This design was run with a modified .lib file in place of the original IHP SG13G2 PDK's. Gate delays, capacitances and power were changed (see the excerpt below), so these are not the results of the original IHP SG13G2. The PDK's .lef, .gds and wire RC files are unchanged.

===== config.mk =====
export PLATFORM = ihp-sg13g2
export DESIGN_NAME = dig_ota_array
export DESIGN_NICKNAME = d
export VERILOG_FILES = /design/src/rtl/dig_ota_pkg.sv /design/src/rtl/dig_ota_chan.sv /design/src/rtl/dig_ota_array.sv
export SDC_FILE = /design/constraint.sdc
export NUM_CORES = 1
export LEC_CHECK = 0
export BUFFER_PORTS_ARGS = -buffer_cell sg13g2_buf_4
export CAP_MARGIN = 20
export CORE_MARGIN = 22
export CORE_UTILIZATION = 55
export DETAILED_ROUTE_END_ITERATION = 10
export LIB_FILES = /design/modified/sg13g2_stdcell_typ_1p20V_25C.lib
export PLACE_DENSITY = 0.77
export SYNTH_ARGS = -nofsm -noshare
export SYNTH_HDL_FRONTEND = slang
export SYNTH_HIERARCHICAL = 1
export SYNTH_SLANG_ARGS = --single-unit

===== constraint.sdc =====
create_clock -name clk -period 3.5 [get_ports clk]
set_input_delay 0.35 -clock clk [delete_from_list [all_inputs] [get_ports clk]]
set_output_delay 0.35 -clock clk [all_outputs]
set_load 0.03 [all_outputs]

===== src/rtl/dig_ota_pkg.sv =====
// Shared types and helpers for the clocked digital OTA channel array.
// Optional per-channel reversal statistics are enabled with DIG_OTA_STATS_EN.
package dig_ota_pkg;

  typedef enum logic [1:0] {
    HIZ   = 2'd0,
    SRC   = 2'd1,
    SNK   = 2'd2,
    BREAK = 2'd3
  } ota_state_t;

  localparam logic [7:0] STAT_MAX = 8'hFF;

  // Comparator decode: only a clean differential pair drives the pin.
  function automatic ota_state_t want_of(input logic vip, input logic vin);
    case ({vip, vin})
      2'b10:   return SRC;
      2'b01:   return SNK;
      default: return HIZ;
    endcase
  endfunction

endpackage


===== src/rtl/dig_ota_chan.sv =====
// One OTA channel: input synchroniser, debounce, drive FSM with break-before-make.
// With DIG_OTA_STATS_EN defined it also counts reversals (BREAK entries).
module dig_ota_chan
  import dig_ota_pkg::*;
#(
  parameter int SYNC_STAGES = 2,
  parameter int DEB_CYCLES  = 3
) (
  input  logic       clk,
  input  logic       rst_n,
  input  logic       ena,
  input  logic       vip,
  input  logic       vin,
`ifdef DIG_OTA_STATS_EN
  input  logic       stat_clr,
  output logic [7:0] stat_cnt,
`endif
  output logic [1:0] state,
  output logic       deb_busy
);

  localparam int CNT_W = (DEB_CYCLES > 0) ? $clog2(DEB_CYCLES + 1) : 1;
  localparam logic [CNT_W-1:0] DEB_LAST = CNT_W'((DEB_CYCLES > 0) ? DEB_CYCLES - 1 : 0);

  logic [SYNC_STAGES-1:0] sync_p, sync_n;
  ota_state_t             state_q, state_d, target_q, target_d, prev_q, prev_d, want;
  logic [CNT_W-1:0]       cnt_q, cnt_d;
  logic                   enter_break, stable, reached, reversal;

  // NOTE: sequential state uses non-blocking assignments so every flop samples pre-edge values.
  always_ff @(posedge clk) begin
    if (!rst_n) begin
      sync_p <= '0;
      sync_n <= '0;
    end else begin
      sync_p <= {sync_p[SYNC_STAGES-2:0], vip};
      sync_n <= {sync_n[SYNC_STAGES-2:0], vin};
    end
  end

  assign want     = want_of(sync_p[SYNC_STAGES-1], sync_n[SYNC_STAGES-1]);
  assign stable   = (DEB_CYCLES == 0) || (want == prev_q);
  assign reached  = (DEB_CYCLES == 0) || (cnt_q == DEB_LAST);
  assign reversal = (state_q == SRC && want == SNK) || (state_q == SNK && want == SRC);

  // NOTE: every always_comb output gets a default first, so no path can infer a latch.
  always_comb begin
    state_d     = state_q;
    target_d    = target_q;
    cnt_d       = cnt_q;
    prev_d      = want;
    enter_break = 1'b0;
    if (!ena) begin
      state_d = HIZ;
      cnt_d   = '0;
      prev_d  = HIZ;
    end else if (state_q == BREAK) begin
      cnt_d   = '0;
      state_d = (want == target_q) ? target_q : HIZ;
    end else if (want == state_q || !stable) begin
      cnt_d = '0;
    end else if (reached) begin
      cnt_d = '0;
      if (reversal) begin
        state_d     = BREAK;
        target_d    = want;
        enter_break = 1'b1;
      end else begin
        state_d = want;
      end
    end else begin
      cnt_d = cnt_q + CNT_W'(1);
    end
  end

  always_ff @(posedge clk) begin
    if (!rst_n) begin
      state_q  <= HIZ;
      target_q <= HIZ;
      prev_q   <= HIZ;
      cnt_q    <= '0;
    end else begin
      state_q  <= state_d;
      target_q <= target_d;
      prev_q   <= prev_d;
      cnt_q    <= cnt_d;
    end
  end

  assign state    = state_q;
  assign deb_busy = (cnt_q != '0);

`ifdef DIG_OTA_STATS_EN
  logic [7:0] rev_cnt;

  // Clear has priority over a coinciding reversal; the counter saturates.
  always_ff @(posedge clk) begin
    if (!rst_n || stat_clr)
      rev_cnt <= '0;
    else if (enter_break && rev_cnt != STAT_MAX)
      rev_cnt <= rev_cnt + 8'd1;
  end

  assign stat_cnt = rev_cnt;
`endif

endmodule


===== src/rtl/dig_ota_array.sv =====
// N-channel clocked digital OTA: per-channel FSMs plus shared gm PWM and registered drive.
// Define DIG_OTA_STATS_EN to add the stat_sel/stat_clr/stat_cnt reversal statistics port.
module dig_ota_array
  import dig_ota_pkg::*;
#(
  parameter int N_CH        = 4,
  parameter int SYNC_STAGES = 2,
  parameter int DEB_CYCLES  = 3,
  parameter int GM_W        = 4
) (
  input  logic                     clk,
  input  logic                     rst_n,
  input  logic                     ena,
  input  logic [N_CH-1:0]          vip,
  input  logic [N_CH-1:0]          vin,
  input  logic [GM_W-1:0]          gm,
`ifdef DIG_OTA_STATS_EN
  input  logic [$clog2(N_CH)-1:0]  stat_sel,
  input  logic                     stat_clr,
  output logic [7:0]               stat_cnt,
`endif
  output logic [N_CH-1:0]          out_val,
  output logic [N_CH-1:0]          out_oe,
  output logic [N_CH-1:0]          st_busy
);

  logic [GM_W-1:0] pwm_cnt;
  logic            pulse;
  logic [1:0]      chan_state [N_CH];
  logic [N_CH-1:0] chan_deb, oe_d, val_d, busy_d;
`ifdef DIG_OTA_STATS_EN
  logic [7:0]      chan_stat [N_CH];
`endif

  always_ff @(posedge clk) begin
    if (!rst_n || !ena)
      pwm_cnt <= '0;
    else
      pwm_cnt <= pwm_cnt + GM_W'(1);
  end

  // Full-scale gm is a constant drive rather than 15/16 duty.
  assign pulse = (gm == '1) || (pwm_cnt < gm);

  for (genvar g = 0; g < N_CH; g++) begin : g_chan
    dig_ota_chan #(
      .SYNC_STAGES(SYNC_STAGES),
      .DEB_CYCLES (DEB_CYCLES)
    ) u_chan (
      .clk     (clk),
      .rst_n   (rst_n),
      .ena     (ena),
      .vip     (vip[g]),
      .vin     (vin[g]),
`ifdef DIG_OTA_STATS_EN
      .stat_clr(stat_clr),
      .stat_cnt(chan_stat[g]),
`endif
      .state   (chan_state[g]),
      .deb_busy(chan_deb[g])
    );
  end

  always_comb begin
    oe_d   = '0;
    val_d  = '0;
    busy_d = '0;
    for (int i = 0; i < N_CH; i++) begin
      oe_d[i]   = ena && pulse && (chan_state[i] == SRC || chan_state[i] == SNK);
      val_d[i]  = oe_d[i] && (chan_state[i] == SRC);
      busy_d[i] = chan_deb[i] || (chan_state[i] == BREAK);
    end
  end

  always_ff @(posedge clk) begin
    if (!rst_n) begin
      out_oe  <= '0;
      out_val <= '0;
      st_busy <= '0;
    end else begin
      out_oe  <= oe_d;
      out_val <= val_d;
      st_busy <= busy_d;
    end
  end

`ifdef DIG_OTA_STATS_EN
  always_ff @(posedge clk) begin
    if (!rst_n || stat_clr)
      stat_cnt <= '0;
    else
      stat_cnt <= chan_stat[stat_sel];
  end
`endif

endmodule


===== ihp-sg13g2_excerpts/config.mk =====
# Excerpt of ihp-sg13g2/config.mk
# The design's config.mk overrides what is set with ?=.
export DONT_USE_CELLS += \
sg13g2_lgcp_1 \
sg13g2_sighold \
sg13g2_slgcp_1 \
sg13g2_dfrbp_2
export MIN_ROUTING_LAYER    ?= Metal2
export MAX_ROUTING_LAYER    ?= Metal5

===== ihp-sg13g2_excerpts/tech.lef =====
# Excerpt of ihp-sg13g2/lef/sg13g2_tech.lef
LAYER Metal2
  TYPE ROUTING ;
  DIRECTION VERTICAL ;
  PITCH 0.48 ;
  WIDTH 0.20 ;
END Metal2
LAYER Metal3
  TYPE ROUTING ;
  DIRECTION HORIZONTAL ;
  PITCH 0.42 ;
  WIDTH 0.20 ;
END Metal3
LAYER Metal4
  TYPE ROUTING ;
  DIRECTION VERTICAL ;
  PITCH 0.48 ;
  WIDTH 0.20 ;
END Metal4
LAYER Metal5
  TYPE ROUTING ;
  DIRECTION HORIZONTAL ;
  PITCH 0.42 ;
  WIDTH 0.20 ;
END Metal5
# Excerpt of ihp-sg13g2/lef/sg13g2_stdcell.lef
SITE CoreSite
  CLASS CORE ;
  SIZE 0.48 BY 3.78 ;
END CoreSite

===== ihp-sg13g2_excerpts/setRC.tcl =====
# Excerpt of ihp-sg13g2/setRC.tcl
# Resistance in kohm and capacitance in pF, per um of wire. Final timing uses extracted values instead.
set_layer_rc -layer Metal2 -resistance 2.53519E-03 -capacitance 1.69121E-04
set_layer_rc -layer Metal3 -resistance 1.54329E-03 -capacitance 1.82832E-04
set_layer_rc -layer Metal4 -resistance 6.31424E-04 -capacitance 1.66454E-04
set_layer_rc -layer Metal5 -resistance 6.84051E-04 -capacitance 8.57431E-05
set_wire_rc -signal -resistance 2.07259E-03 -capacitance 1.73072E-04
set_wire_rc -clock -resistance 2.48603E-03 -capacitance 1.44812E-04

===== ihp-sg13g2_excerpts/modified/cells.lib =====
/* modified .lib (not the original values) */
/* Excerpt of the modified library that the flow read. Cells: for some kinds of gate, the type with
   the most total area after synthesis of run 1. It also covers part of the worst setup path after
   layout of run 1. Some of that path's arcs have their delay table, with only the index points near
   the path's slews and loads. Of an arc's conditions, only those that set its delay on the path are
   kept. The other tables are samples, cut to their first index points. Other cells, attributes and
   tables are omitted. */
/* /design/modified/sg13g2_stdcell_typ_1p20V_25C.lib (modified) */
library (sg13g2_stdcell_typ_1p20V_25C) {
  delay_model : table_lookup;
  capacitive_load_unit (1,pf);
  leakage_power_unit : "1pW";
  time_unit : "1ns";
  voltage_unit : "1V";
  nom_voltage : 1.2;
  power_lut_template (POWER_7x7ds1) {
    variable_1 : input_transition_time;
    variable_2 : total_output_net_capacitance;
  }
  lu_table_template (TIMING_DELAY_7x7ds1) {
    variable_1 : input_net_transition;
    variable_2 : total_output_net_capacitance;
  }
  power_lut_template (passive_POWER_7x1ds1) {
    variable_1 : input_transition_time;
  }
  cell (sg13g2_a221oi_1) {
    area : 14.5152;
    cell_leakage_power : 326.762;
    pin (Y) {
      direction : "output";
      function : "!((A1*A2)+(B1*B2)+C1)";
      timing () {
        related_pin : "A1";
        timing_sense : negative_unate;
        timing_type : combinational;
        when : "(A2 * B1 * !B2 * !C1)";
        cell_rise (TIMING_DELAY_7x7ds1) {
          index_1 ("0.0186, 0.0966, 0.174, 0.3294");
          index_2 ("0.001, 0.0234, 0.039");
          values ( \
            "0.109994, 0.316571, 0.458269", \
            "0.139191, 0.347934, 0.489984", \
            "0.159455, 0.371576, 0.513928", \
            "0.188551, 0.414011, 0.558246" \
          );
        }
      }
      internal_power () {
        related_pin : "C1";
        rise_power (POWER_7x7ds1) {
          index_1 ("0.0186, 0.0966, 0.174");
          index_2 ("0.001, 0.0234, 0.039");
          values ( \
            "0.0040976, 0.00444115, 0.0044423", \
            "0.00394006, 0.00417839, 0.00421642", \
            "0.00408805, 0.00418383, 0.00415099" \
          );
        }
      }
    }
    pin (A1) {
      direction : "input";
      capacitance : 0.00400484;
    }
    pin (A2) {
      direction : "input";
      capacitance : 0.00405333;
    }
    pin (B1) {
      direction : "input";
      capacitance : 0.00394812;
    }
    pin (B2) {
      direction : "input";
      capacitance : 0.0040778;
    }
    pin (C1) {
      direction : "input";
      capacitance : 0.00385547;
    }
  }
  cell (sg13g2_and2_1) {
    area : 9.072;
    cell_leakage_power : 319.255;
    pin (X) {
      direction : "output";
      function : "(A*B)";
      timing () {
        related_pin : "A";
        timing_sense : positive_unate;
        timing_type : combinational;
        cell_rise (TIMING_DELAY_7x7ds1) {
          index_1 ("0.0186, 0.0966");
          index_2 ("0.001, 0.0234, 0.039");
          values ( \
            "0.0895016, 0.182361, 0.24136", \
            "0.132958, 0.227131, 0.286027" \
          );
        }
      }
      internal_power () {
        related_pin : "B";
        rise_power (POWER_7x7ds1) {
          index_1 ("0.0186, 0.0966");
          index_2 ("0.001, 0.0234, 0.039");
          values ( \
            "0.00826413, 0.00868977, 0.00869226", \
            "0.0080034, 0.00838443, 0.00848631" \
          );
        }
      }
    }
    pin (A) {
      direction : "input";
      capacitance : 0.00320363;
    }
    pin (B) {
      direction : "input";
      capacitance : 0.00319551;
    }
  }
  cell (sg13g2_buf_4) {
    area : 14.5152;
    cell_leakage_power : 509.405;
    pin (X) {
      direction : "output";
      function : "A";
      timing () {
        related_pin : "A";
        timing_sense : positive_unate;
        timing_type : combinational;
        cell_rise (TIMING_DELAY_7x7ds1) {
          index_1 ("0.0186, 0.0966");
          index_2 ("0.001, 0.0936, 0.156");
          values ( \
            "0.100625, 0.20799, 0.270501", \
            "0.159838, 0.268883, 0.331069" \
          );
        }
      }
    }
    pin (A) {
      direction : "input";
      capacitance : 0.00536812;
    }
  }
  cell (sg13g2_dfrbpq_1) {
    area : 48.9888;
    cell_leakage_power : 827.036;
    pin (Q) {
      direction : "output";
      function : "IQ";
      timing () {
        related_pin : "CLK";
        timing_sense : non_unate;
        timing_type : rising_edge;
        cell_rise (TIMING_DELAY_7x7ds1) {
          index_1 ("0.0186, 0.0966");
          index_2 ("0.001, 0.0234, 0.039");
          values ( \
            "0.228216, 0.323472, 0.386713", \
            "0.283069, 0.379165, 0.442576" \
          );
        }
      }
    }
    pin (CLK) {
      direction : "input";
      capacitance : 0.00318513;
      internal_power () {
        rise_power (passive_POWER_7x1ds1) {
          index_1 ("0.0186, 0.0966, 0.174");
          values ( \
            "0.0167911, 0.016204, 0.0162441" \
          );
        }
      }
    }
    pin (D) {
      direction : "input";
      capacitance : 0.00163256;
    }
    pin (RESET_B) {
      direction : "input";
      capacitance : 0.00584966;
    }
    ff (IQ,IQN) {
      clear : "RESET_B'";
      clocked_on : "CLK";
      next_state : "D";
    }
  }
  cell (sg13g2_inv_1) {
    area : 5.4432;
    cell_leakage_power : 152.468;
    pin (Y) {
      direction : "output";
      function : "!(A)";
      timing () {
        related_pin : "A";
        timing_sense : negative_unate;
        timing_type : combinational;
        cell_rise (TIMING_DELAY_7x7ds1) {
          index_1 ("0.0186, 0.0966, 0.174");
          index_2 ("0.001, 0.0234, 0.039");
          values ( \
            "0.0240607, 0.0993294, 0.14992", \
            "0.0466051, 0.149033, 0.20164", \
            "0.0578674, 0.188405, 0.247147" \
          );
        }
      }
    }
    pin (A) {
      direction : "input";
      capacitance : 0.00412913;
    }
  }
  cell (sg13g2_mux2_1) {
    area : 18.144;
    cell_leakage_power : 327.631;
    pin (X) {
      direction : "output";
      function : "(!S*A0)+(S*A1)";
      timing () {
        related_pin : "S";
        timing_sense : negative_unate;
        timing_type : combinational;
        when : "(A0 * !A1)";
        cell_rise (TIMING_DELAY_7x7ds1) {
          index_1 ("0.0966, 0.174, 0.3294, 0.6408");
          index_2 ("0.001, 0.0234");
          values ( \
            "0.291771, 0.42769", \
            "0.332363, 0.46823", \
            "0.389977, 0.52597", \
            "0.469647, 0.606106" \
          );
        }
      }
    }
    pin (A0) {
      direction : "input";
      capacitance : 0.00375374;
    }
    pin (A1) {
      direction : "input";
      capacitance : 0.00389422;
    }
    pin (S) {
      direction : "input";
      capacitance : 0.00681792;
    }
  }
  cell (sg13g2_nand2_1) {
    area : 7.2576;
    cell_leakage_power : 188.49;
    pin (Y) {
      direction : "output";
      function : "!(A*B)";
      timing () {
        related_pin : "A";
        timing_sense : negative_unate;
        timing_type : combinational;
        cell_rise (TIMING_DELAY_7x7ds1) {
          index_1 ("0.0186, 0.0966");
          index_2 ("0.001, 0.0234");
          values ( \
            "0.0236267, 0.0903347", \
            "0.0454538, 0.134694" \
          );
        }
      }
    }
    pin (A) {
      direction : "input";
      capacitance : 0.00435775;
    }
    pin (B) {
      direction : "input";
      capacitance : 0.00449696;
    }
  }
  cell (sg13g2_nor2b_2) {
    area : 12.7008;
    pin (Y) {
      direction : "output";
      function : "!(A+!B_N)";
      timing () {
        related_pin : "B_N";
        timing_sense : positive_unate;
        timing_type : combinational;
        cell_rise (TIMING_DELAY_7x7ds1) {
          index_1 ("0.0966, 0.174, 0.3294");
          index_2 ("0.001, 0.0468");
          values ( \
            "0.214515, 0.463914", \
            "0.260967, 0.511825", \
            "0.329169, 0.582969" \
          );
        }
      }
    }
    pin (A) {
      direction : "input";
      capacitance : 0.00828061;
    }
    pin (B_N) {
      direction : "input";
      capacitance : 0.00391349;
    }
  }
  cell (sg13g2_nor3_2) {
    area : 16.3296;
    cell_leakage_power : 263.708;
    pin (Y) {
      direction : "output";
      function : "!(A+B+C)";
      timing () {
        related_pin : "A";
        timing_sense : negative_unate;
        timing_type : combinational;
        cell_fall (TIMING_DELAY_7x7ds1) {
          index_1 ("0.3294, 0.6408, 1.263");
          index_2 ("0.001, 0.0468");
          values ( \
            "0.18178, 0.406344", \
            "0.242876, 0.557108", \
            "0.320147, 0.768452" \
          );
        }
      }
      timing () {
        related_pin : "C";
        timing_sense : negative_unate;
        timing_type : combinational;
        cell_fall (TIMING_DELAY_7x7ds1) {
          index_1 ("0.174, 0.3294");
          index_2 ("0.001, 0.0468");
          values ( \
            "0.100079, 0.287402", \
            "0.124603, 0.382987" \
          );
        }
      }
    }
    pin (A) {
      direction : "input";
      capacitance : 0.00840915;
    }
    pin (B) {
      direction : "input";
      capacitance : 0.00839763;
    }
    pin (C) {
      direction : "input";
      capacitance : 0.0081349;
    }
  }
  cell (sg13g2_o21ai_1) {
    area : 9.072;
    cell_leakage_power : 221.62;
    pin (Y) {
      direction : "output";
      function : "!((A1+A2)*B1)";
      timing () {
        related_pin : "A1";
        timing_sense : negative_unate;
        timing_type : combinational;
        cell_rise (TIMING_DELAY_7x7ds1) {
          index_1 ("0.0186, 0.0966");
          index_2 ("0.001, 0.0234, 0.039");
          values ( \
            "0.112962, 0.37793, 0.559363", \
            "0.161139, 0.432694, 0.614606" \
          );
        }
      }
    }
    pin (A1) {
      direction : "input";
      capacitance : 0.00492246;
    }
    pin (A2) {
      direction : "input";
      capacitance : 0.00487728;
    }
    pin (B1) {
      direction : "input";
      capacitance : 0.00468606;
    }
  }
  cell (sg13g2_or2_1) {
    area : 9.072;
    cell_leakage_power : 172.343;
    pin (X) {
      direction : "output";
      function : "(A+B)";
      timing () {
        related_pin : "A";
        timing_sense : positive_unate;
        timing_type : combinational;
        cell_rise (TIMING_DELAY_7x7ds1) {
          index_1 ("0.0186, 0.0966, 0.174");
          index_2 ("0.001, 0.0234");
          values ( \
            "0.0586214, 0.127235", \
            "0.0972716, 0.166429", \
            "0.122197, 0.192259" \
          );
        }
      }
    }
    pin (A) {
      direction : "input";
      capacitance : 0.00283906;
    }
    pin (B) {
      direction : "input";
      capacitance : 0.00264169;
    }
  }
  cell (sg13g2_tiehi) {
    area : 7.2576;
    cell_leakage_power : 137.036;
    pin (L_HI) {
      direction : "output";
      function : "1";
    }
  }
  cell (sg13g2_xnor2_1) {
    area : 14.5152;
    cell_leakage_power : 280.464;
    pin (Y) {
      direction : "output";
      function : "!(A^B)";
      timing () {
        related_pin : "A";
        timing_sense : non_unate;
        timing_type : combinational;
        cell_rise (TIMING_DELAY_7x7ds1) {
          index_1 ("0.0186, 0.0966");
          index_2 ("0.001, 0.0234, 0.039");
          values ( \
            "0.0609236, 0.208785, 0.309509", \
            "0.0917703, 0.244813, 0.345944" \
          );
        }
      }
    }
    pin (A) {
      direction : "input";
      capacitance : 0.00747698;
    }
    pin (B) {
      direction : "input";
      capacitance : 0.00676745;
    }
  }
}

# results with the modified .lib
# After elaboration in Yosys (flattened, before gate mapping)
# Index checks and enable logic that the tools add are counted.
[word_totals]
reg_bits = 64
inputBits = 15
output_inout_bits = 12
wordCells = 179
[classes]
add_sub_neg = 5
order_cmp = 1
n_eq_ne = 49
mux = 24
bitwise_logic = 10
n_reduce_logical = 62
[ops]
columns = ["cell", "n"]
rows = [
  ["equality test 2 bit, second input constant", 20],
  ["two-way mux 2 bit", 20],
  ["equality test 2 x 1 -> 1 bit, second input constant", 12],
  ["equality test 2 bit", 12],
  ["AND reduction 5 bit", 4],
  ["OR reduction 5 bit", 4],
  ["logical OR 1 bit", 18],
  ["logical AND 1 bit", 17],
  ["case mux 2 bit (2 select lines)", 4],
  ["nonzero test 2 bit", 8],
  ["inverter 1 bit", 10],
  ["AND reduction 2 bit", 5],
  ["adder 2 x 1 -> 2 bit, second input constant", 4],
  ["zero test 1 bit", 6],
  ["!= test 2 x 1 -> 1 bit, second input constant", 3],
  ["adder 4 x 1 -> 4 bit, second input constant", 1],
  ["equality test 4 bit, second input constant", 1],
  ["< comparator 4 bit", 1],
  ["!= test 2 bit, second input constant", 1],
]

# Longest topological paths before layout
# Gate-level depths: netlist of run 1.
[logic_depth]
depth_word = 9
ltp_mapped = 5
mapped_depth_nobuf = 5

# Hierarchy
# Netlist of run 1, hierarchy kept.
[by_module_without_submodules]
columns = ["module", "n_inst", "cells_each", "area_each_um2"]
rows = [
  ["dig_ota_chan", 4, 63, 1106.7],
  ["dig_ota_array", 1, 68, 1313.6],
]

# Worst setup path after synthesis of run 1
# Ideal clock, no wire load.
[synth_path]
path_type = "register to register"
startpoint = "reg g_chan[3].u_chan.state_q[1]"
endpoint = "reg g_chan[3].u_chan.target_q[1]"
setup_ns = 0.185
arrival_ns = 1.933
setup_slack_ns = 1.381
stages_incl_launch_ff = 6
period_less_slack_ns = 2.119
cell_sequence = "dfrbpq_1 > nor2b_1 > nor3_1 > a221oi_1 > nor3_2 > mux2_1"
[synth_via]
elab_chain_len = 4
elab_cells_between_ends = 11
classes_between = "eq/ne: 4; bitwise: 2; reduce/logical: 5"
[synth_rtl]
columns = ["element", "line", "text"]
rows = [
  ["start: declaration", "dig_ota_chan.sv:26", "ota_state_t state_q, state_d, target_q, target_d, prev_q, prev_d, want;"],
  ["start signal: assignment", "dig_ota_chan.sv:83", "state_q <= state_d;"],
  ["equality test 2 x 1 -> 1 bit, or another cell as far along", "dig_ota_chan.sv:44", "assign reversal = (state_q == SRC && want == SNK) || (state_q == SNK && want == SRC);"],
  ["logical AND 1 bit / logical OR 1 bit (equally long branches)", "dig_ota_chan.sv:44, dig_ota_chan.sv:60", ""],
  ["logical OR 1 bit / inverter 1 bit (equally long branches)", "-", ""],
  ["AND reduction 5 bit (no line) *", "-", ""],
  ["end signal: assignment", "dig_ota_chan.sv:84", "target_q <= target_d;"],
  ["end: declaration", "dig_ota_chan.sv:26", ""],
]
# Mark *: on every way between the ends. The rest lies on a longest branch, timed or not.
# A chain may end at the register's enable or synchronous reset.

# Final worst setup path of run 1
[layout_path]
startpoint = "reg g_chan[1].u_chan.sync_n[1]"
endpoint = "reg g_chan[1].u_chan.target_q[0]"
[layout_via]
elab_chain_len = 7
elab_cells_between_ends = 14
classes_between = "eq/ne: 6; mux: 1; bitwise: 1; reduce/logical: 6"
[layout_rtl]
columns = ["element", "line", "text"]
rows = [
  ["start: declaration", "dig_ota_chan.sv:25", "logic [SYNC_STAGES-1:0] sync_p, sync_n;"],
  ["start signal: assignment", "dig_ota_chan.sv:37", "sync_n <= {sync_n[SYNC_STAGES-2:0], vin};"],
  ["equality test 2 x 1 -> 1 bit / equality test 2 bit (equally long branches)", "dig_ota_pkg.sv:16", "case ({vip, vin})"],
  ["case mux 2 bit (2 select lines) *", "dig_ota_pkg.sv:16", ""],
  ["equality test 2 bit", "dig_ota_chan.sv:42", "assign stable = (DEB_CYCLES == 0) || (want == prev_q);"],
  ["zero test 1 bit", "dig_ota_chan.sv:60", "end else if (want == state_q || !stable) begin"],
  ["logical OR 1 bit", "dig_ota_chan.sv:60", ""],
  ["inverter 1 bit (no line)", "-", ""],
  ["AND reduction 5 bit (no line)", "-", ""],
  ["end signal: assignment", "dig_ota_chan.sv:84", ""],
  ["end: declaration", "dig_ota_chan.sv:26", ""],
]
# Marked as above.

# Use of the excerpt's cells after synthesis of run 1
[synth_cell_usage]
columns = ["cell_type", "n", "area_um2"]
rows = [
  ["dfrbpq_1", 64, 3135.3],
  ["and2_1", 32, 290.3],
  ["a221oi_1", 13, 188.7],
  ["inv_1", 28, 152.4],
  ["mux2_1", 8, 145.2],
  ["nand2_1", 19, 137.9],
  ["nor3_2", 8, 130.6],
  ["o21ai_1", 14, 127.0],
  ["nor2b_2", 9, 114.3],
  ["xnor2_1", 6, 87.1],
  ["or2_1", 4, 36.3],
  ["tiehi", 5, 36.3],
  ["buf_4", 1, 14.5],
  ["types not in the excerpt (16)", 109, 1144.6],
  ["total", 320, 5740.5],
]

# Worst setup path after layout of run 1, arc by arc
# Extracted parasitics: loads include the wires, and delays are computed at the effective capacitance, not at the whole load.
[layout_path_start]
path_type = "register to register"
launch_clk_at_ns = 0.5825
[layout_path_arcs]
columns = ["cell_type", "pins", "edges", "wire_delay_in_ns", "input_transition_ns", "fanout", "output_load_pF", "cell_delay_ns", "out_arrival_ns"]
rows = [
  ["dfrbpq_1", "CLK->Q", "rise->rise", 0.0000, 0.0552, 4, 0.0232, 0.3486, 0.9311],
  ["nor2b_2", "B_N->Y", "rise->rise", 0.0002, 0.1465, 6, 0.0342, 0.4256, 1.3569],
  ["nor3_2", "C->Y", "rise->fall", 0.0005, 0.3012, 1, 0.0054, 0.1438, 1.5012],
  ["a221oi_1", "A1->Y", "fall->rise", 0.0000, 0.1125, 6, 0.0388, 0.4926, 1.9938],
  ["nor3_2", "A->Y", "rise->fall", 0.0004, 0.5482, 2, 0.0161, 0.3196, 2.3138],
  ["mux2_1", "S->X", "fall->rise", 0.0002, 0.2273, 1, 0.0044, 0.3726, 2.6866],
]
[layout_path_end]
arrival_ns = 2.6866
required_time_ns = 3.9004
setup_slack_ns = 1.2138

# results with the modified .lib
==> impl_metrics.toml, run 1 <==
[synth]
netlist-cell-type-count = 29
ys_dominant_reg_cell = "dfrbpq_1"
cell_area_after_technology_mapping_um2 = 5740
netlist_instances = 320
yosysSeqAreaShare = 0.546
ys_seq_elements = 64
synth_warnings = 7
postSynthAreaPerCell_um2 = 17.9

[drt]
detailedRoute.firstPassIterationCount = 4
drt-total-wl_um = 8380
dr_wl_metal4_um = 210
initialDrtViolationCount = 137
antenna_violating_nets_remaining = 0
drt-metal2-wl_um = 4480
wl_per_cell_um = 19.1
residual_drc_count = 0
vias = 2392
metal3WireLength_um = 3650
viasPerCell = 5.45

[floorplan]
rows = 26
core_area_um2 = 10000
io_pins = 27
die_height_um = 146
initial_utilization = 0.574
die-width_um = 146
floorplan.die_area_um2 = 21400
nWellTaps = 0

[sta]
slew-limit-headroom = 0.643
number_of_max_fanout_violations_in_the_final_report = 1
worst_slew_pin_slew_ns = 0.896
rsz0062_at_grt = "false"
whs_ns = 0.0784
final_max_slew_viols = 0
post-route-worst-setup-slack_ns = 1.21
period_share = 0.653
fin_crit_ns = 2.29
setup_total_negative_slack_ns = 0
maxClockFrequency_ghz = 0.437
clock-skew-final_ns = 0.00797
hold_violations = 0
setup-violations-final = 0

[global_routing]
grt_pass1_vias = 2375
grt_pass1_wl_um = 13700
total_overflow_reported_by_the_global_router = 0
grt_start_max_net_pins = 17
grt.total_usage = 0.0572
antenna_found_initial = 0

[hold_path]
hold_class = "in2reg"
min_delay_path_depth = 2

[power_and_ir_drop]
cellPowerDensity_nw_per_um2 = 333
power.static_leakage_nw = 463
ir_drop_mv = 2.36

[worst_setup_path]
start_kind = "register"
worstPathRequired_ns = 3.90
worst_ep_arrival_time_ns = 2.69
crit_path_max_fanout = 6
rr_worst_depth = 5
criticalPathCategory = "reg2reg"
end_kind = "register"

[clock_tree]
clkSlewWorstSetupHoldPaths_ns = 0.06
skew_pair_late_insertion_delay_ns = 0.58
max_h_tree_level = 4
post_cts_repair_timing_setup_buffer_count = 0
cts_buf_count = 17
cts.path.max_buffers = 2
cts-root-buf = "buf_4"
cts_resized = 0
tritoncts = "built"
cts.sink_count = 64

[finish]
net_total_in_the_final_layout = 456
drive_above_1_share = 0.146
antennaDiodeCount = 0
area_overhead_vs_synth_pct = 24.1
most-common-layout-cells = "64 x dfrbpq_1, 64 x tiehi, 32 x and2_1"
finish.utilization = 0.712

[status]
outcome = "finished, violations left"
failed_checks = "fanout limit"

[placed_design]
gp_congestion = 0.493
pre_cts_slack_ns = 1.26
hpwlAfterDp_um = 6250
portBuffers = 26

[job]
cap_viol_max_count = 0
[cells in the mapped netlist (4+ instances only)]
cell type	count	share of area
dfrbpq_1	64	0.55
and2_1	32	0.051
inv_1	28	0.027
nand2_1	19	0.024
nor2_1	16	0.020
a21oi_1	14	0.022
nand2b_1	14	0.022
o21ai_1	14	0.022
a221oi_1	13	0.033
a21o_1	12	0.027
nor2b_2	9	0.020
nor3_1	9	0.014
a22oi_1	8	0.015
mux2_1	8	0.025
nor2b_1	8	0.013
nor3_2	8	0.023
nor4_1	8	0.015
xnor2_1	6	0.015
tiehi	5	0.0063
and3_1	4	0.0089
and4_1	4	0.010
nand3b_1	4	0.0089
nor4_2	4	0.015
or2_1	4	0.0063
[worst paths after layout]
kind	startpoint	slack [ns]	endpoint
hold / removal	ena	0.08	g_chan[2].u_chan/prev_q[1]
hold reg to reg	g_chan[1].u_chan/sync_n[0]	0.40	g_chan[1].u_chan/sync_n[1]
setup reg to reg	g_chan[1].u_chan/sync_n[1]	1.21	g_chan[1].u_chan/target_q[0]
setup / recovery	g_chan[1].u_chan/sync_n[1]	1.21	g_chan[1].u_chan/target_q[0]
[flip-flops by register name, indices dropped and copies added (netlist names)]
| register | cells |
|---|---|
| g_chan.u_chan/cnt_q | 8 |
| g_chan.u_chan/prev_q | 8 |
| g_chan.u_chan/state | 8 |
| g_chan.u_chan/sync_n | 8 |
| g_chan.u_chan/sync_p | 8 |
| g_chan.u_chan/target_q | 8 |
| out_oe | 4 |
| out_val | 4 |
| pwm_cnt | 4 |
| st_busy | 4 |
[power by group]
part           switching, mW  internal (mW)
combinational         0.0365         0.0389
sequential           0.00593           1.51
clock                  0.229          0.552
total                  0.272           2.10
[metal layers]
metal	vias up	GRT usage	share of wire
Metal2	1017	0.142	0.53
Metal5	-	0	0.0044
Metal3	41	0.0923	0.44
Metal1	1332	-	-
Metal4	2	0	0.025
[per-stage QoR]
stage          area, um2  power [mW]  std cells
2_1_floorplan       6170        1.58        379
3_3_place_gp        6600        1.61        414
3_5_place_dp        6600        1.61        414
4_1_cts             7130        2.39        439
5_1_grt             7130        2.43        439
6_report            7130        2.37        439
[area by class of cell]
class                      count  area, um2
sequential                    64       3140
clock buffer                  17        392
multi-input combinational    221       2390
inverter                      28        152
timing repair buffer          45        588
fill                         460       2880
tie                           64        464
[what timing repair did]
item	CTS	global route
hold endpoints to repair	8	0
endpoints found under the setup margin	0	0
hold buffers	8	0
[cell families after synthesis]
family / synth area share
AND/OR/NAND/NOR: 0.255
multiplexers: 0.0253
XOR/XNOR: 0.0177
other: 0.00632
buffers and inverters: 0.0307
flip-flops: 0.546
AO/OA/AOI/OAI: 0.119
[critical path, cell delays in order, from the launching register on]
cell      delay (ns)
dfrbpq_1        0.35
nor2b_2         0.43
nor3_2          0.14
a221oi_1        0.49
nor3_2          0.32
mux2_1          0.37
Power figures use the tool's default switching activity.
==> run 2, diff against run 1 <==
CORE_UTILIZATION = 53   (was 55)
clock period = 2.1 ns   (was 3.5 ns; I/O delays follow)
# results with the modified .lib
==> run 2 against run 1 <==
The flow still finishes with violations (fanout limit); combinational power rose by 81%; power up 67%; non-clock buffer count up 27; register-to-register slack worse by 1.1 ns; sequential power rose by 66%; flip-flop and latch count unchanged; sequential share of layout area down 1.4 points; global-route usage rose by 0.25 points; critical path depth did not move; maximum frequency is 13% higher; first-iteration DRC count is 39% higher; count of clock-buffer cells in the layout unchanged; largest cell class unchanged.
==> impl_metrics.toml, run 2 (same netlist as run 1, synthesis figures left out) <==
[finish]
final_cell_area_um2 = 7370
finish.utilization = 0.697
net_total_in_the_final_layout = 483
antennaDiodeCount = 0
most-common-layout-cells = "64 x tiehi, 60 x dfrbpq_1, 32 x and2_1"
instances_no_fill = 466
layout.cells.most_common = "tiehi"
area_overhead_vs_synth_pct = 28.4
drive_above_1_share = 0.170

[drt]
initialDrtViolationCount = 190
viasPerCell = 5.55
residual_drc_count = 0
drt-total-wl_um = 9260
antenna_violating_nets_remaining = 0
vias = 2584
detailedRoute.firstPassIterationCount = 4
wl_per_cell_um = 19.9

[power_and_ir_drop]
pwr-share-seq = 0.637
ir_drop_mv = 8.49
p_sw_frac = 0.115
cellPowerDensity_nw_per_um2 = 538
internal_power_mw = 3.51
power_switching_uw = 457
power_consumption_mw = 3.97
combinationalPowerShare = 0.035
p_clk_frac = 0.329
power.static_leakage_nw = 519

[global_routing]
grt_pass1_vias = 2604
grt_pass1_wl_um = 14700
antenna_found_initial = 0
total_overflow_reported_by_the_global_router = 0
grt_start_max_net_pins = 17
grt.total_usage = 0.0597

[floorplan]
core_area_um2 = 10600
io_pins = 27
die-width_um = 148
nWellTaps = 0
rows = 27
floorplan.die_area_um2 = 21900
die_height_um = 148
initial_utilization = 0.543

[status]
failed_checks = "fanout limit"
outcome = "finished, violations left"

[worst_setup_path]
crit_path_max_fanout = 8
minimum_setup_slack_among_reg_to_reg_paths_ns = 0.07
start_kind = "register"
end_kind = "register"
worstPathRequired_ns = 2.50
worst_ep_arrival_time_ns = 2.43
criticalPathCategory = "reg2reg"

[clock_tree]
clkSlewWorstSetupHoldPaths_ns = 0.06
cts.path.max_buffers = 2
tritoncts = "built"
cts.sink_count = 64
cts-root-buf = "buf_4"
skew_pair_late_insertion_delay_ns = 0.59
max_h_tree_level = 4
cts_buf_count = 17

[sta]
fin_crit_ns = 2.03
post-route-worst-setup-slack_ns = 0.0717
number_of_max_fanout_violations_in_the_final_report = 1
slew-limit-headroom = 0.857
final_max_slew_viols = 0
maxClockFrequency_ghz = 0.493
whs_ns = 0.257
hold_violations = 0
setup_total_negative_slack_ns = 0
period_share = 0.966
clock-skew-final_ns = 0.00550
worst_slew_pin_slew_ns = 0.358
setup-violations-final = 0

[hold_path]
hold_class = "in2reg"

[placed_design]
hpwlAfterDp_um = 6800
dp.cells = 430
portBuffers = 26
pre_cts_slack_ns = 0.0831
postPlaceCellArea_um2 = 6740
gp_congestion = 0.489

[job]
cap_viol_max_count = 0
-- run 2: cell count changes in the layout (fill, tap and decap cells not counted), sizes merged --
cell,before,now
buf,54,79
dlygate4sd3,8,10
-- run 2: power groups by stage --
stage                     combinational (mW)  clock (mW)  sequential, mW
final                                  0.137        1.30            2.53
after global routing                   0.148        1.38            2.53
after CTS                              0.132        1.33            2.53
after detailed placement               0.114           0            2.57
after global placement                 0.112           0            2.57
after floorplan                       0.0666           0            2.57
-- run 2: path summary, 6_finish.rpt --
| kind | start | endpoint | depth (start not counted) |
|---|---|---|---|
| setup / recovery | g_chan[2].u_chan/state[0] | g_chan[2].u_chan/target_q[0] | 5 |
| hold / removal | gm[3] | out_val[0] | 4 |
| setup reg to reg | g_chan[2].u_chan/state[0] | g_chan[2].u_chan/target_q[0] | 5 |
| hold reg to reg | g_chan[2].u_chan/sync_n[0] | g_chan[2].u_chan/sync_n[1] | 1 |
-- run 2: area by class of cell --
class	count	area [um2]
Multi-Input combinational cell	221	2410
Tie cell	64	464
Timing Repair Buffer	72	815
Inverter	28	152
Clock buffer	17	392
Sequential cell	64	3140
Fill cell	480	3210
-- run 2: critical path: stages (launching register included) --
cell and delay, ns:
dfrbpq_1 0.48, nor2b_2 0.17, nor3_1 0.26, a221oi_1 0.18, nor3_2 0.31, mux2_1 0.45
-- run 2: per-layer routing --
metal / global-route usage / vias up / wire [um]
Metal5: 0 / - / 21
Metal4: 0.00128 / 2 / 430
Metal3: 0.0901 / 96 / 3770
Metal2: 0.156 / 1094 / 5030
Metal1: - / 1392 / -
-- run 2: what timing repair did --
item	4_1_cts	5_1_grt
gates resized for setup	0	7
hold endpoints to repair	12	0
setup endpoints to repair	0	14
setup buffers	0	9
hold buffers	10	0
==> run 3, diff against run 2 <==
RECOVER_POWER = 100   (was not set)
REMOVE_ABC_BUFFERS = 1   (was not set)
# results with the modified .lib
==> run 3 against run 2 <==
The run still ends with fanout limit unresolved; final area fell by 2.2%; power shrank 0.20%; flip-flop and latch count is the same; routed wire length is 2.3% lower; global-route usage unchanged; cell count fell by 0.21%; critical path depth did not move; combinational power is 4% lower; count of clock-buffer cells in the layout is the same; sequential power is essentially flat; largest cell class unchanged; largest power group unchanged.
==> impl_metrics.toml, run 3 (same netlist as run 1, synthesis figures left out) <==
[status]
outcome = "finished, violations left"
failed_checks = "fanout limit"

[sta]
clock-skew-final_ns = 0.00391
number_of_max_fanout_violations_in_the_final_report = 1
hold_violations = 0
whs_ns = 0.196
setup-violations-final = 0
final_max_slew_viols = 0
fin_crit_ns = 2.02
period_share = 0.963
maxClockFrequency_ghz = 0.494
slew-limit-headroom = 0.857
worst_slew_pin_slew_ns = 0.359

[power_and_ir_drop]
pwr-share-seq = 0.638
combinationalPowerShare = 0.033
power_consumption_mw = 3.96
cellPowerDensity_nw_per_um2 = 549
ir_drop_mv = 6.69
power.static_leakage_nw = 524
power_switching_uw = 453
p_clk_frac = 0.329
internal_power_mw = 3.51
p_sw_frac = 0.114

[worst_setup_path]
critical_path.reg2reg.endpoint = "g_chan[3].u_chan/target_q[1]"
start_kind = "register"
criticalPathCategory = "reg2reg"
minimum_setup_slack_among_reg_to_reg_paths_ns = 0.08
timing.rr.start = "g_chan[3].u_chan/state[1]"
worstPathRequired_ns = 2.50
worst_ep_arrival_time_ns = 2.43
rr_worst_depth = 5
end_kind = "register"
crit_path_max_fanout = 7

[finish]
layout.cells.most_common = "tiehi"
area_overhead_vs_synth_pct = 25.6
net_total_in_the_final_layout = 482
most-common-layout-cells = "64 x tiehi, 62 x dfrbpq_1, 44 x buf_1"
antennaDiodeCount = 0
finish.utilization = 0.682
drive_above_1_share = 0.116

[floorplan]
die_height_um = 148
initial_utilization = 0.543
rows = 27
floorplan.die_area_um2 = 21900
die-width_um = 148
nWellTaps = 0
core_area_um2 = 10600
io_pins = 27

[placed_design]
hpwlAfterDp_um = 6700
portBuffers = 26
gp_congestion = 0.494

[global_routing]
antenna_found_initial = 0
grt_start_max_net_pins = 17
grt_pass1_wl_um = 14700
total_overflow_reported_by_the_global_router = 0
grt_pass1_vias = 2489
grt.total_usage = 0.0597

[hold_path]
worst_hold_startpoint = "gm[3]"
hold_path_end = "out_val[1]"
hold_class = "in2reg"
min_delay_path_depth = 4

[drt]
initialDrtViolationCount = 153
vias = 2494
residual_drc_count = 0
wl_per_cell_um = 19.4
antenna_violating_nets_remaining = 0
detailedRoute.firstPassIterationCount = 4
drt-total-wl_um = 9040
viasPerCell = 5.36

[clock_tree]
tritoncts = "built"
cts.path.max_buffers = 2
skew_pair_late_insertion_delay_ns = 0.58
clkSlewWorstSetupHoldPaths_ns = 0.06
cts.sink_count = 64
cts-root-buf = "buf_4"
max_h_tree_level = 4
cts_buf_count = 17

[job]
cap_viol_max_count = 0
-- run 3: what timing repair did --
item / CTS / global route
resized for setup: 0 / 11
setup buffers: 0 / 7
hold endpoints to repair: 14 / 0
endpoints found under the setup margin: 0 / 16
hold buffers: 10 / 0
-- run 3: worst max-delay path by stage --
stage	from	endpoint	slack [ns]	cells past startpoint
floorplan	g_chan[3].u_chan/state[1]	g_chan[3].u_chan/target_q[1]	-0.02	5
global placement	g_chan[3].u_chan/sync_p[1]	g_chan[3].u_chan/target_q[0]	0.14	5
detailed placement	g_chan[2].u_chan/state[1]	g_chan[2].u_chan/state[1]	0.07	6
CTS	g_chan[2].u_chan/state[1]	g_chan[2].u_chan/state[1]	0.05	6
global route	g_chan[3].u_chan/state[1]	g_chan[3].u_chan/state[0]	-0.01	6
finish	g_chan[3].u_chan/state[1]	g_chan[3].u_chan/target_q[1]	0.08	5
-- run 3: critical path, stage by stage (launching register included) --
cell	delay, ns
dfrbpq_1	0.42
nor2b_2	0.38
buf_1	0.17
a21oi_1	0.10
nor3_2	0.33
mux2_1	0.45
-- run 3: area by class of cell --
class	count	area, um2
fill	529	3370
multi-input combinational	221	2360
sequential	64	3140
clock buffer	17	392
inverter	28	152
tie	64	464
timing repair buffer	71	708
-- run 3: metrics by stage --
step                      setup WS (ns)  cell area [um2]  cells  setup TNS [ns]
after floorplan                 -0.0186             6150    377          -0.130
after global placement            0.139             6730    431               0
after detailed placement         0.0731             6730    431               0
after CTS                        0.0450             7280    458               0
after global routing            -0.0131             7210    465         -0.0332
final                            0.0776             7210    465               0
-- run 3: layer usage --
layer / vias up / wire length, um / track usage / share of wire
Metal2: 1046 / 5100 / 0.158 / 0.56
Metal5: - / 0 / 0 / 0
Metal1: 1391 / - / - / -
Metal4: 0 / 217 / 0 / 0.024
Metal3: 57 / 3720 / 0.0893 / 0.41
-- run 3: power by group through the flow --
| stage | Sequential, mW | Combinational [mW] | Clock [mW] |
|---|---|---|---|
| 2_1_floorplan | 2.57 | 0.0646 | 0 |
| 3_3_place_gp | 2.57 | 0.112 | 0 |
| 3_5_place_dp | 2.57 | 0.114 | 0 |
| 4_1_cts | 2.53 | 0.131 | 1.33 |
| 5_1_grt | 2.52 | 0.143 | 1.38 |
| 6_report | 2.53 | 0.132 | 1.30 |
